### config.mk
export PLATFORM = ihp-sg13g2
export DESIGN_NAME = rc4_stream_xor
export DESIGN_NICKNAME = d
export VERILOG_FILES = /design/src/rtl/rc4_stream_xor.sv
export SDC_FILE = /design/constraint.sdc
export NUM_CORES = 1
export LEC_CHECK = 0
export BUFFER_PORTS_ARGS = -buffer_cell sg13g2_buf_2
export CORE_ASPECT_RATIO = 0.5
export CORE_MARGIN = 30
export CORE_UTILIZATION = 60
export CTS_CLUSTER_DIAMETER = 30
export DETAILED_ROUTE_END_ITERATION = 8
export PLACE_DENSITY = 0.88
export RECOVER_POWER = 100
export SYNTH_ARGS = -nofsm -noshare
export SYNTH_HDL_FRONTEND = slang
export SYNTH_SLANG_ARGS = --single-unit
### constraint.sdc
create_clock -name clk -period 1.8 [get_ports clk]
set_input_delay 0.36 -clock clk [delete_from_list [all_inputs] [get_ports clk]]
set_output_delay 0.36 -clock clk [all_outputs]
set_load 0.02 [all_outputs]
### src/rtl/rc4_stream_xor.sv
// RC4 keystream consumer: buffers generator bytes in a small FIFO, optionally
// discards the first DROP_N of them, and XORs the rest onto the din byte stream.
module rc4_stream_xor #(
    parameter int DROP_N   = 0,
    parameter int KS_DEPTH = 4,
    parameter int CNT_W    = 16
) (
    input  logic             clk,
    input  logic             rst,
    input  logic             start,
    input  logic [7:0]       ks_data,
    input  logic             ks_valid,
    output logic             ks_ready,
    input  logic [7:0]       din_data,
    input  logic             din_valid,
    input  logic             din_last,
    output logic             din_ready,
    output logic [7:0]       dout_data,
    output logic             dout_valid,
    output logic             dout_last,
    input  logic             dout_ready,
    output logic [CNT_W-1:0] byte_cnt,
    output logic             busy,
    output logic             done
);

    localparam int AW = $clog2(KS_DEPTH);

    localparam logic [1:0] S_IDLE  = 2'd0;
    localparam logic [1:0] S_DROP  = 2'd1;
    localparam logic [1:0] S_RUN   = 2'd2;
    localparam logic [1:0] S_DRAIN = 2'd3;

    localparam logic [15:0] DROP_LAST = (DROP_N > 0) ? 16'(DROP_N - 1) : 16'd0;

    logic [1:0]  state;
    logic [7:0]  fifo_mem [KS_DEPTH];
    logic [AW:0] wr_ptr;
    logic [AW:0] rd_ptr;
    logic [15:0] drop_cnt;
    logic        fifo_full;
    logic        fifo_empty;
    logic        ks_fire;
    logic        din_fire;
    logic        dout_fire;
    logic        push;
    logic [7:0]  head;

    // Extra pointer MSB distinguishes full from empty when the index bits match
    assign fifo_empty = (wr_ptr == rd_ptr);
    assign fifo_full  = (wr_ptr[AW] != rd_ptr[AW]) && (wr_ptr[AW-1:0] == rd_ptr[AW-1:0]);
    assign head       = fifo_mem[rd_ptr[AW-1:0]];

    always_comb begin
        ks_ready  = 1'b0;
        din_ready = 1'b0;
        case (state)
            S_DROP:  ks_ready = 1'b1;
            S_RUN: begin
                ks_ready  = !fifo_full;
                din_ready = !fifo_empty && (!dout_valid || dout_ready);
            end
            default: begin
                ks_ready  = 1'b0;
                din_ready = 1'b0;
            end
        endcase
    end

    assign ks_fire   = ks_valid && ks_ready;
    assign din_fire  = din_valid && din_ready;
    assign dout_fire = dout_valid && dout_ready;
    assign push      = ks_fire && (state == S_RUN);
    assign busy      = (state != S_IDLE);

    always_ff @(posedge clk) begin
        if (push) begin
            fifo_mem[wr_ptr[AW-1:0]] <= ks_data;
        end
    end

    always_ff @(posedge clk) begin
        if (rst) begin
            state      <= S_IDLE;
            wr_ptr     <= '0;
            rd_ptr     <= '0;
            drop_cnt   <= '0;
            dout_data  <= '0;
            dout_valid <= 1'b0;
            dout_last  <= 1'b0;
            byte_cnt   <= '0;
            done       <= 1'b0;
        end else begin
            done <= 1'b0;
            if (push) begin
                wr_ptr <= wr_ptr + (AW+1)'(1);
            end
            if (din_fire) begin
                rd_ptr     <= rd_ptr + (AW+1)'(1);
                dout_data  <= din_data ^ head;
                dout_last  <= din_last;
                dout_valid <= 1'b1;
            end else if (dout_fire) begin
                dout_valid <= 1'b0;
                dout_last  <= 1'b0;
            end
            if (dout_fire) begin
                byte_cnt <= byte_cnt + CNT_W'(1);
            end

            case (state)
                S_IDLE: begin
                    if (start) begin
                        byte_cnt <= '0;
                        drop_cnt <= '0;
                        state    <= (DROP_N > 0) ? S_DROP : S_RUN;
                    end
                end
                S_DROP: begin
                    if (ks_fire) begin
                        drop_cnt <= drop_cnt + 16'd1;
                        if (drop_cnt == DROP_LAST) begin
                            state <= S_RUN;
                        end
                    end
                end
                S_RUN: begin
                    if (din_fire && din_last) begin
                        state <= S_DRAIN;
                    end
                end
                default: begin
                    // Leftover keystream belongs to this message only, so discard it
                    if (dout_fire) begin
                        state  <= S_IDLE;
                        done   <= 1'b1;
                        rd_ptr <= wr_ptr;
                    end
                end
            endcase
        end
    end

endmodule
-- Yosys cells after proc, flatten, opt, wreduce, memory -nomap -nowiden
Memories as Yosys holds them, arrays and structs flattened. A register that Yosys moved wholly into a read port is not among the register bits.
Cells that the tools add are included.
- bitwise operators: 1
- $add $sub $neg: 4
- reductions and logical operators: 21
- equality and inequality tests: 9
- mux-type cells: 24
- operators by type and width (cell ; number):
    $mux W16 ; 5
    $add A16 B1 Y16 const B ; 2
    $pmux W16 S2 ; 1
    $logic_not A16 Y1 ; 1
    $mux W2 ; 6
    $mux W3 ; 3
    $xor A8 B8 Y8 ; 1
    $logic_and A1 B1 Y1 ; 7
    $mux W1 ; 7
    $add A3 B1 Y3 const B ; 2
    $ne A2 B2 Y1 const B ; 3
    $pmux W2 S3 ; 1
    $reduce_bool A2 Y1 ; 3
    $reduce_and A5 Y1 ; 1
    $reduce_bool A4 Y1 ; 1
    $reduce_or A4 Y1 ; 1
    $eq A3 B3 Y1 ; 1
    $logic_not A1 Y1 ; 3
    $reduce_and A3 Y1 ; 1
    $reduce_or A3 Y1 ; 1
    $eq A2 B1 Y1 const B ; 1
    $eq A2 B2 Y1 ; 1
    $eq A2 B2 Y1 const B ; 1
    $logic_not A2 Y1 ; 1
    4 further kinds ; 4
- output and inout port bits: 30
- input bits: 23
- memories: 1
- bits in writable memories: 32
- logic and storage cells: 69
- flip-flop bits (word level): 51
- memory list (memory ; words ; width ; rd ports ; clocked after memory_dff ; wr ports ; line ; RTL):
    fifo_mem ; 4 ; 8 ; 1 ; 1 ; 1 ; 37 ; logic [7:0] fifo_mem [KS_DEPTH];

-- Logic depth before layout (Yosys ltp)
Gate-level depths: netlist of the first run.
- word-level depth: 9
- depth in mapped cells: 7
- depth with buffers taken out: 4

-- Worst setup path after synthesis of the first run
No wires, ideal clock.
- path kind: reg2out
- start point: register wr_ptr[0]
- end point: output din_ready
- required time: 1.440 ns
- data arrival time: 0.832 ns
- buffers on the path: 3
- cell stages (with the launch flop): 7
- slack: 0.608 ns
- cells stage by stage: dfrbpq_1 buf_16 xnor2_1 nand3_1 buf_2 buf_2 and3_1
- cells in the longest elaborated chain, start to end: 4
- ends and longest elaborated chain (what ; line ; RTL):
    from (decl) ; 38 ; logic [AW:0] wr_ptr;
    from (signal assigned) ; 96 ; wr_ptr <= wr_ptr + (AW+1)'(1);
    $eq A3 B3 Y1 ; 50 ; assign fifo_empty = (wr_ptr == rd_ptr);
    $logic_not A1 Y1 ; 61 ; din_ready = !fifo_empty && (!dout_valid || dout_ready);
    $logic_and A1 B1 Y1 ; 61 ;
    $mux W1 ; 57 ; case (state)
    to (decl) ; 17 ; output logic din_ready,
No other way between the ends.

-- Worst setup path in the final report of the first run
- start point: register state[0]
- end point: output ks_ready
- cells in the longest elaborated chain, start to end: 2
- elaborated cells on any way between the ends: 3
- those cells by class: 2 x eq/ne; 1 x mux
- ends and longest elaborated chain (what ; line ; RTL):
    from (decl) ; 36 ; logic [1:0] state;
    from (signal assigned) ; 116 ; state <= (DROP_N > 0) ? S_DROP : S_RUN;
    $eq A2 B2 Y1 or $eq A2 B1 Y1 (tied branches) ; 57 ;
    $pmux W1 S2 * ; 57 ;
    to (decl) ; 13 ; output logic ks_ready,
Mark *: on every way between the ends. The rest lies on a longest branch, timed or not.

==> key figures, run 1 <==
Min path
  • Worst hold stages: 3
  • Hold worst-path end: dout_last$_SDFFE_PP0P_
  • Hold crit path type: input pin to flop
  • Hold Path Origin: din_last

Timing
  • Slew headroom: 0.851
  • RSZ-0062 raised after global routing: false
  • Clock Skew: 5.40 ps
  • Setup Viol. Count Final: 0
  • Max-fanout violation count: 1
  • Final hold vios: 0
  • Count of pins over their slew limit: 0
  • Sum Neg Setup Slack: 0 ps
  • Fin crit share: 0.899
  • Slew @ Worst Pin: 373 ps
  • Fmax: 618 MHz
  • Final Critical Period: 1620 ps

Drt
  • Avg WL per Cell: 25.6 um
  • DRC violations left: 0
  • Via count: 3299
  • DRT antenna net count: 0
  • Vias per inst: 5.84
  • Final wirelength: 14500 um
  • Starting DRT DRC Count: 209
  • Drt pass-1 iters: 4

Logic synthesis
  • Yosys warns: 1
  • Avg Synthesized Cell Area: 19.5 um^2
  • Cell count after synthesis: 414
  • Synth top area cells: dfrbpq_1 (50%), mux2_1 (7.8%), mux4_1 (3.8%), a21oi_1 (2.9%), xor2_1 (2.9%)
  • Yosys top cell area share: 0.503
  • Synthesized area: 8090 um^2
  • Synth area leader: dfrbpq_1
  • Seq/Total Area, Yosys: 0.503
  • Netlist cell types: 38
  • Synthesized flop and latch total: 83

Final layout
  • Antenna Diode Count: 0
  • Area growth, synth to finish: 17.4%
  • Most frequent cells in the layout: dfrbpq_1 (83), tiehi (83), buf_1 (53), mux2_1 (35), inv_1 (34)
  • FILL cells: 535
  • Fin nets: 577
  • Share of layout cells above drive strength 1: 0.0726
  • Finished Core Util: 0.731

Outcome
  • Status: finished, violations left
  • Violated checks: max-fanout violations

Pwr
  • Pint: 4.22 mW
  • Static leakage: 281 nW
  • Worst vdd ir: 0.00678 V
  • Sw Ratio: 0.166
  • Reg power frac: 0.543
  • Clock share of power: 0.389
  • Switching pwr: 0.837 mW
  • Power per cell area: 532 nW/um^2
  • Combinational fraction of design power: 0.067

Worst setup path
  • Reg-to-reg endpoint: dout_data[7]$_SDFFE_PP0P_
  • Crit-path max FO: 7
  • WP data arrival: 1260 ps
  • Worst r2r src: state[0]$_SDFFE_PP0P_
  • CP Data Required Time: 1440 ps
  • Critical path capture point type: primary output
  • Crit path kind: flop to primary output
  • Cells on worst reg2reg path: 7
  • Crit start category: flop
  • Flop2flop setup slack: 350 ps

Die
  • Core Region: 13000 um^2
  • Initial core utilization: 0.623
  • # IOs: 53
  • Tap cells: 0
  • Die width: 224 um
  • Die height: 142 um
  • Die ar.: 31900 um^2
  • Rows: 21

Place
  • Port buffer count: 52
  • Final GP Congestion: 0.496
  • Placed wire-length estimate: 10400 um

Run
  • Max-cap viol count: 0

Global route
  • First-pass GRT wire length: 22300 um
  • Pin count of the biggest net entering global routing: 17
  • Number of global-route vias before repair: 3440
  • Grt total ovfl: 0
  • Tot GR Track Use: 0.0608
  • Initial antenna violation count: 0

Clocking
  • Post-CTS Resized: 0
  • Clock root cell: buf_8
  • Clk sinks: 83
  • Htree depth: 4
  • CTS buffer count: 17
  • CTS Hold Bufs: 0
  • Clock buffer depth: 2
  • Setup Fix Bufs, Post-CTS: 0
  • CTS tree: done
  • Clock Latency Late Sink: 300 ps
  • Clock-pin slew on the worst setup and hold paths: 30 ps
how the worst max path moves through the flow:
stage	startpoint	to	slack, ps	cells past startpoint
floorplan	wr_ptr[0]$_SDFFE_PP0P_	din_ready	610	6
global placement	ks_valid	drop_cnt[7]$_SDFFE_PP0P_	420	6
detailed placement	ks_valid	drop_cnt[7]$_SDFFE_PP0P_	380	6
CTS	rd_ptr[0]$_SDFF_PP0_	din_ready	180	4
global route	rd_ptr[0]$_SDFF_PP0_	din_ready	80	4
finish	state[0]$_SDFFE_PP0P_	ks_ready	180	6
metal layers:
layer	vias to the layer above	track usage	wire, um
Metal5	-	0	0
Metal4	0	0.00545	602
Metal3	73	0.0902	5860
Metal2	1491	0.157	8030
Metal1	1735	-	-
power groups by stage:
stage,combinational (mW),clock (mW),sequential (mW)
3_3_place_gp,0.324,0,2.76
2_1_floorplan,0.297,0,2.75
3_5_place_dp,0.333,0,2.77
4_1_cts,0.340,1.99,2.74
6_report,0.340,1.97,2.75
5_1_grt,0.369,2.06,2.75
cells in the mapped netlist (all sizes together):
cell type and n:
or4 4, buf 36, mux4 8, a22oi 1, nand2 17, dfrbpq 83
nor2 26, and4 8, nor4 7, inv 21, xnor2 14, nand4 16
and3 5, mux2 35, xor2 16, nand2b 5, nand3 11, a21o 1
and2 7, nand3b 2, tiehi 1, or2 2, or3 8, a21oi 26
nor3 23, a221oi 5, o21ai 20, nor2b 6
stage by stage:
stage	power, mW	cells	cell area [um^2]	hold WS [ps]	setup slack [ps]
final	5.05	565	9500	272	182
after global routing	5.18	565	9500	259	81.1
after CTS	5.07	565	9590	258	182
after detailed placement	3.10	535	8770	290	378
after global placement	3.09	535	8770	285	422
after floorplan	3.04	496	8690	286	608
state kept, by name, summed over array words and instances (netlist names):
register and count:
wr_ptr 3, dout_data 8, fifo_mem 32, dout_last 1, state 2, done 1, dout_valid 1, rd_ptr 3
drop_cnt 16, byte_cnt 16
logic make-up after synthesis:
logic type,after synthesis,share of synthesized area
AOI/OAI and AO/OA,53,0.0635
DFF,83,0.503
muxes,43,0.116
xor gates and xnor gates,30,0.0538
other,1,0.000897
buffers and inverters,57,0.0830
and+or+nand+nor,147,0.180
final cells by class:
class / instances / area (um^2) / area share
Sequential cell: 83 / 4070 / 0.428
Multi-Input combinational cell: 273 / 3310 / 0.349
Clock buffer: 17 / 749 / 0.0789
Tie cell: 83 / 602 / 0.0634
Timing Repair Buffer: 75 / 584 / 0.0615
Inverter: 21 / 114 / 0.0120
Clock inverter: 13 / 70.8 / 0.00745
critical path, stage by stage (launching register included):
cell	delay, ps
dfrbpq_1	200
buf_1	130
nor2b_1	140
buf_1	180
inv_1	60
o21ai_1	110
buf_1	150
No activity file was read; power rests on OpenSTA's default activity.
==> run 2, diff against run 1 <==
--- a/config.mk
+++ b/config.mk
@@ -8,10 +8,10 @@
 export BUFFER_PORTS_ARGS = -buffer_cell sg13g2_buf_2
 export CORE_ASPECT_RATIO = 0.5
 export CORE_MARGIN = 30
-export CORE_UTILIZATION = 60
+export CORE_UTILIZATION = 59
 export CTS_CLUSTER_DIAMETER = 30
 export DETAILED_ROUTE_END_ITERATION = 8
-export PLACE_DENSITY = 0.88
+export PLACE_DENSITY = 0.86
 export RECOVER_POWER = 100
 export SYNTH_ARGS = -nofsm -noshare
 export SYNTH_HDL_FRONTEND = slang
==> constraint.sdc (replaced) <==
create_clock -name clk -period 1.78 [get_ports clk]
set_input_delay 0.356 -clock clk [delete_from_list [all_inputs] [get_ports clk]]
set_output_delay 0.356 -clock clk [all_outputs]
set_load 0.02 [all_outputs]
==> run 2 against run 1 <==
Effect of this change: the run still ends with max-fanout violations unresolved; highest routed layer is now Metal5; largest cell class unchanged; largest power group unchanged; die area is 1.1% higher; utilization is 0.13 points lower; clock power hardly changed; sequential share of layout area is 0.30 points lower.
==> key figures, run 2 (synthesis gave the netlist of run 1 again) <==
Worst setup path
  • Slowest stage cell, crit path: dfrbpq_1
  • Critical Path Max Stage Delay: 290 ps (+90 ps)
  • Crit-path max FO: 7 (unchanged)
  • Critical path capture point type: primary output
  • CP Data Required Time: 1420 ps (-20 ps)
  • CP Buf/Inv Count: 2 (-2)
  • Crit path kind: flop to primary output
  • Critical-path cell list: xnor2_1, buf_1, nand3_1, and3_1, buf_2
  • Crit start category: flop
  • CP delay by family, top: simple AND/OR/NAND/NOR gates
  • WP data arrival: 1360 ps (+100 ps)

Place
  • Final GP Congestion: 0.490 (-1.2%)
  • Port buffer count: 52 (unchanged)
  • Placed wire-length estimate: 10600 um (+1.8%)

Final layout
  • Fin nets: 581 (+0.69%)
  • Max FFs per register: 32 (unchanged)
  • Finished Core Util: 0.730 (-0.00126)
  • Share of layout cells above drive strength 1: 0.0861 (+0.0135)
  • Area growth, synth to finish: 18.3%
  • Antenna Diode Count: 0 (unchanged)
  • Most frequent cells in the layout: dfrbpq_1 (83), tiehi (83), buf_1 (54), mux2_1 (35), inv_1 (34)

Clocking
  • Htree depth: 4 (unchanged)
  • Clock root cell: buf_8
  • Clock buffer depth: 2 (unchanged)
  • Clk sinks: 83 (unchanged)
  • CTS tree: done
  • CTS buffer count: 17 (unchanged)
  • Clock-pin slew on the worst setup and hold paths: 30 ps (about the same)
  • Post-CTS Resized: 0 (unchanged)
  • CTS Hold Bufs: 0 (unchanged)
  • Setup Fix Bufs, Post-CTS: 0 (unchanged)
  • Clock Latency Late Sink: 290 ps (about the same)

Outcome
  • Violated checks: max-fanout violations
  • Status: finished, violations left

Min path
  • Hold crit path type: input pin to flop

Die
  • Die height: 143 um (+0.49%)
  • # IOs: 53 (unchanged)
  • Initial core utilization: 0.617 (-0.00543)
  • Die ar.: 32200 um^2 (+1.1%)
  • Die width: 226 um (+0.62%)
  • Core Region: 13100 um^2 (+0.88%)
  • Tap cells: 0 (unchanged)
  • Rows: 21 (unchanged)

Timing
  • Count of pins over their slew limit: 0 (unchanged)
  • Max-fanout violation count: 1 (unchanged)
  • Fmax: 584 MHz
  • Fin crit share: 0.962
  • Clock Skew: 3.26 ps (-2.14 ps)
  • Slew @ Worst Pin: 381 ps (+7.25 ps)
  • Final hold vios: 0 (unchanged)
  • Setup Viol. Count Final: 0 (unchanged)
  • Slew headroom: 0.848 (-0.00289)
  • Final Critical Period: 1710 ps
  • Fin Hold WS: 244 ps (-28.5 ps)

Pwr
  • Static leakage: 283 nW (+0.68%)
  • Power per cell area: 534 nW/um^2 (+0.37%)
  • Worst vdd ir: 0.00854 V (+26%)
  • Total power: 5.11 mW (+1.1%)

Drt
  • Final wirelength: 14600 um (+0.43%)
  • Via count: 3379 (+2.4%)
  • Drt pass-1 iters: 5 (+1)
  • DRT antenna net count: 0 (unchanged)
  • DRC violations left: 0 (unchanged)
  • Starting DRT DRC Count: 237 (+13%)
  • Vias per inst: 5.94 (+1.7%)
  • Avg WL per Cell: 25.6 um (-0.27%)

Global route
  • Number of global-route vias before repair: 3291 (-4.3%)
  • First-pass GRT wire length: 21900 um (-2.0%)
  • Tot GR Track Use: 0.0592 (-0.00156)
  • Grt total ovfl: 0 (unchanged)
  • Pin count of the biggest net entering global routing: 17 (unchanged)
  • Initial antenna violation count: 0 (unchanged)

Run
  • Max-cap viol count: 0 (unchanged)
-- run 2: where the power goes --
| part | internal, mW | switching (mW) |
|---|---|---|
| registers | 2.72 | 0.0573 |
| clock network | 1.36 | 0.611 |
| logic | 0.181 | 0.174 |
-- run 2: per-layer routing --
layer | wire [um] | track usage
Metal5 | 9 | 0
Metal3 | 5600 | 0.0843
Metal4 | 690 | 0.00307
Metal2 | 8250 | 0.160
-- run 2: layout make-up --
class	instances	area, um^2
multi-input combinational	273	3350
timing repair buffer	79	619
sequential	83	4070
fill	542	3540
clock buffer	17	749
inverter	21	114
tie	83	602
clock inverter	13	70.8
-- run 2: worst register-to-register path, delay by kind of cell, from the launching register on --
kind	cells	stage delay, ps
muxes	1	240
DFF	1	290
and+or+nand+nor	2	450
xor gates and xnor gates	1	170
buffers and inverters	1	150
-- run 2: path summary, 6_finish.rpt --
kind	start	endpoint	slack [ps]	cells after the start
worst max-delay path	rd_ptr[1]$_SDFF_PP0_	din_ready	70	5
worst min-delay path	rst	drop_cnt[13]$_SDFFE_PP0P_	240	2
worst max register to register	rd_ptr[1]$_SDFF_PP0_	fifo_mem[3][2]$_DFFE_PP_	350	5
worst min register to register	dout_data[1]$_SDFFE_PP0P_	dout_data[1]$_SDFFE_PP0P_	280	2
-- run 2: per-stage QoR --
stage	setup slack (ps)	area (um^2)	setup TNS, ps	std cells
3_5_place_dp	363	8780	0	537
6_report	67.1	9570	0	569
3_3_place_gp	407	8780	0	537
5_1_grt	-30.7	9570	-56.1	569
2_1_floorplan	592	8690	0	496
4_1_cts	49.0	9600	0	567
==> run 3, diff against run 2 <==
--- a/config.mk
+++ b/config.mk
@@ -8,10 +8,11 @@
 export BUFFER_PORTS_ARGS = -buffer_cell sg13g2_buf_2
 export CORE_ASPECT_RATIO = 0.5
 export CORE_MARGIN = 30
-export CORE_UTILIZATION = 59
+export CORE_UTILIZATION = 60
+export CTS_BUF_LIST = sg13g2_buf_8
 export CTS_CLUSTER_DIAMETER = 30
 export DETAILED_ROUTE_END_ITERATION = 8
-export PLACE_DENSITY = 0.86
+export PLACE_DENSITY = 0.88
 export RECOVER_POWER = 100
 export SYNTH_ARGS = -nofsm -noshare
 export SYNTH_HDL_FRONTEND = slang
==> constraint.sdc (replaced) <==
create_clock -name clk -period 1.78 [get_ports clk]
set_input_delay 0.089 -clock clk [delete_from_list [all_inputs] [get_ports clk]]
set_output_delay 0.089 -clock clk [all_outputs]
set_load 0.02 [all_outputs]
==> run 3 against run 2 <==
Effect of this change: count of clock-buffer cells in the layout did not move; critical path type is now flop to flop; critical endpoint is now fifo_mem[1][3]$_DFFE_PP_; highest routed layer unchanged; flip-flop and latch count stayed put; the run still ends with max-fanout violations unresolved; clock skew up 1.1 ps; worst hold slack lost 180 ps; total power decreased by 15%; non-clock buffer count down 6; cell area decreased by 4.5%.
==> key figures, run 3 (synthesis gave the netlist of run 1 again) <==
Die
  • Initial core utilization: 0.623 (+0.00543)
  • Die width: 224 um (-0.61%)
  • Die height: 142 um (-0.49%)
  • Die ar.: 31900 um^2 (-1.1%)
  • # IOs: 53 (unchanged)
  • Rows: 21 (unchanged)
  • Tap cells: 0 (unchanged)
  • Core Region: 13000 um^2 (-0.87%)

Clocking
  • Post-CTS Resized: 0 (unchanged)
  • Clock buffer depth: 2 (unchanged)
  • Clk sinks: 83 (unchanged)
  • Clock-pin slew on the worst setup and hold paths: 30 ps (about the same)
  • Clock Latency Late Sink: 230 ps (-60 ps)
  • Setup Fix Bufs, Post-CTS: 0 (unchanged)
  • CTS tree: done
  • CTS Hold Bufs: 0 (unchanged)
  • CTS buffer count: 17 (unchanged)
  • Htree depth: 4 (unchanged)
  • Clock root cell: buf_8

Pwr
  • Worst vdd ir: 0.00547 V (-36%)
  • Static leakage: 291 nW (+2.7%)
  • Power per cell area: 474 nW/um^2 (-11%)

Drt
  • Avg WL per Cell: 25.2 um (-1.6%)
  • WL Metal3: 5570 um (-0.55%)
  • DRC violations left: 0 (unchanged)
  • Metal2 WL: 7900 um (-4.3%)
  • Drt pass-1 iters: 4 (-1)
  • DR WL Metal4: 663 um (-3.9%)
  • Starting DRT DRC Count: 258 (+8.9%)
  • Vias per inst: 5.89 (-0.79%)
  • Via count: 3317 (-1.8%)
  • DRT antenna net count: 0 (unchanged)
  • Final wirelength: 14200 um (-2.6%)

Timing
  • RSZ-0062 raised after global routing: false
  • Clock Skew: 4.34 ps (+1.08 ps)
  • Max-fanout violation count: 1 (unchanged)
  • Fmax: 671 MHz (+15%)
  • Final hold vios: 0 (unchanged)
  • Slew @ Worst Pin: 474 ps (+93.6 ps)
  • Setup Viol. Count Final: 0 (unchanged)
  • Slew headroom: 0.811 (-0.0373)
  • Count of pins over their slew limit: 0 (unchanged)
  • Setup ws final: 290 ps (+223 ps)
  • Sum Neg Setup Slack: 0 ps (unchanged)
  • Fin crit share: 0.837 (-0.125)
  • Fin Hold WS: 62.4 ps (-181 ps)
  • Final Critical Period: 1490 ps (-223 ps)

Global route
  • Tot GR Track Use: 0.0594 (+0.000175)
  • Initial antenna violation count: 0 (unchanged)
  • Pin count of the biggest net entering global routing: 17 (unchanged)
  • Number of global-route vias before repair: 3266 (-0.76%)
  • First-pass GRT wire length: 21900 um (+0.10%)
  • Grt total ovfl: 0 (unchanged)

Final layout
  • Area growth, synth to finish: 13.0%
  • Share of layout cells above drive strength 1: 0.0728 (-0.0133)
  • Max FFs per register: 32 (unchanged)
  • Final Cell Area: 9140 um^2 (-4.5%)
  • Fin nets: 575 (-1.0%)
  • Antenna Diode Count: 0 (unchanged)
  • Most frequent cells in the layout: dfrbpq_1 (83), tiehi (83), buf_1 (51), mux2_1 (35), inv_1 (34)
  • FILL cells: 575 (+6.1%)

Worst setup path
  • Reg-to-reg endpoint: fifo_mem[1][3]$_DFFE_PP_
  • Crit path kind: flop to flop
  • Crit-path max FO: 8 (+1)
  • Start point of the critical path: state[1]$_SDFFE_PP0P_
  • Crit start category: flop
  • CP Data Required Time: 1890 ps (+470 ps)
  • Flop2flop setup slack: 290 ps (-60 ps)
  • WP data arrival: 1600 ps (+240 ps)
  • Worst r2r src: state[1]$_SDFFE_PP0P_
  • Critical path capture point type: flop
  • Crit path to: fifo_mem[1][3]$_DFFE_PP_
  • Cells on worst reg2reg path: 4 (-1)

Place
  • Final GP Congestion: 0.500 (+1.9%)
  • Placed wire-length estimate: 10800 um (+1.7%)
  • Port buffer count: 52 (unchanged)
  • Setup WS pre-CTS: 369 ps (+5.48 ps)
  • Area after DPL: 8760 um^2 (-0.29%)

Run
  • Max-cap viol count: 0 (unchanged)

Min path
  • Hold Path Origin: din_last
  • Hold crit path type: input pin to flop

Outcome
  • Violated checks: max-fanout violations
  • Status: finished, violations left
-- run 3: changes by cell type in the layout (fill, tap and decap cells not counted), moves of 2 or more --
cell / before / now
buf_2: 25 / 22
buf_16: 16 / 0
nor4_2: 2 / 0
nor4_1: 5 / 7
buf_8: 1 / 17
buf_1: 54 / 51
-- run 3: worst min path at each step --
stage	end	slack [ps]	cells after the start
2_1_floorplan	dout_last$_SDFFE_PP0P_	200	2
3_3_place_gp	dout_data[7]$_SDFFE_PP0P_	280	2
3_5_place_dp	dout_data[2]$_SDFFE_PP0P_	280	2
4_1_cts	dout_last$_SDFFE_PP0P_	50	3
5_1_grt	fifo_mem[1][1]$_DFFE_PP_	50	2
6_report	dout_last$_SDFFE_PP0P_	60	3
-- run 3: per-layer routing --
| layer | up-vias | GRT usage | share of wire |
|---|---|---|---|
| Metal1 | 1731 | - | - |
| Metal2 | 1486 | 0.167 | 0.56 |
| Metal3 | 96 | 0.0810 | 0.39 |
| Metal5 | - | 0 | 0.0031 |
| Metal4 | 4 | 0.00140 | 0.047 |
-- run 3: critical path: stages (launching register included) --
cell	delay (ps)
dfrbpq_1	250
nor2b_1	200
nand2_1	230
nor3_2	450
mux2_1	250
-- run 3: cell type report --
cell class,count,area (um^2),area share
clock buffer,17,401,0.0439
clock inverter,13,70.8,0.00774
inverter,21,114,0.0125
multi-input combinational,273,3320,0.363
sequential,83,4070,0.445
tie,83,602,0.0659
timing repair buffer,73,570,0.0623
-- run 3: metrics by stage --
step	power, mW	utilization	cells
2_1_floorplan	3.08	-	496
3_3_place_gp	3.13	0.674	533
3_5_place_dp	3.14	0.674	533
4_1_cts	4.35	0.710	563
5_1_grt	4.46	0.704	563
6_report	4.34	0.704	563
-- run 3: where the power goes --
part | switching [mW] | internal (mW)
Combinational | 0.169 | 0.178
Sequential | 0.0565 | 2.72
Clock | 0.497 | 0.717
Total | 0.723 | 3.61
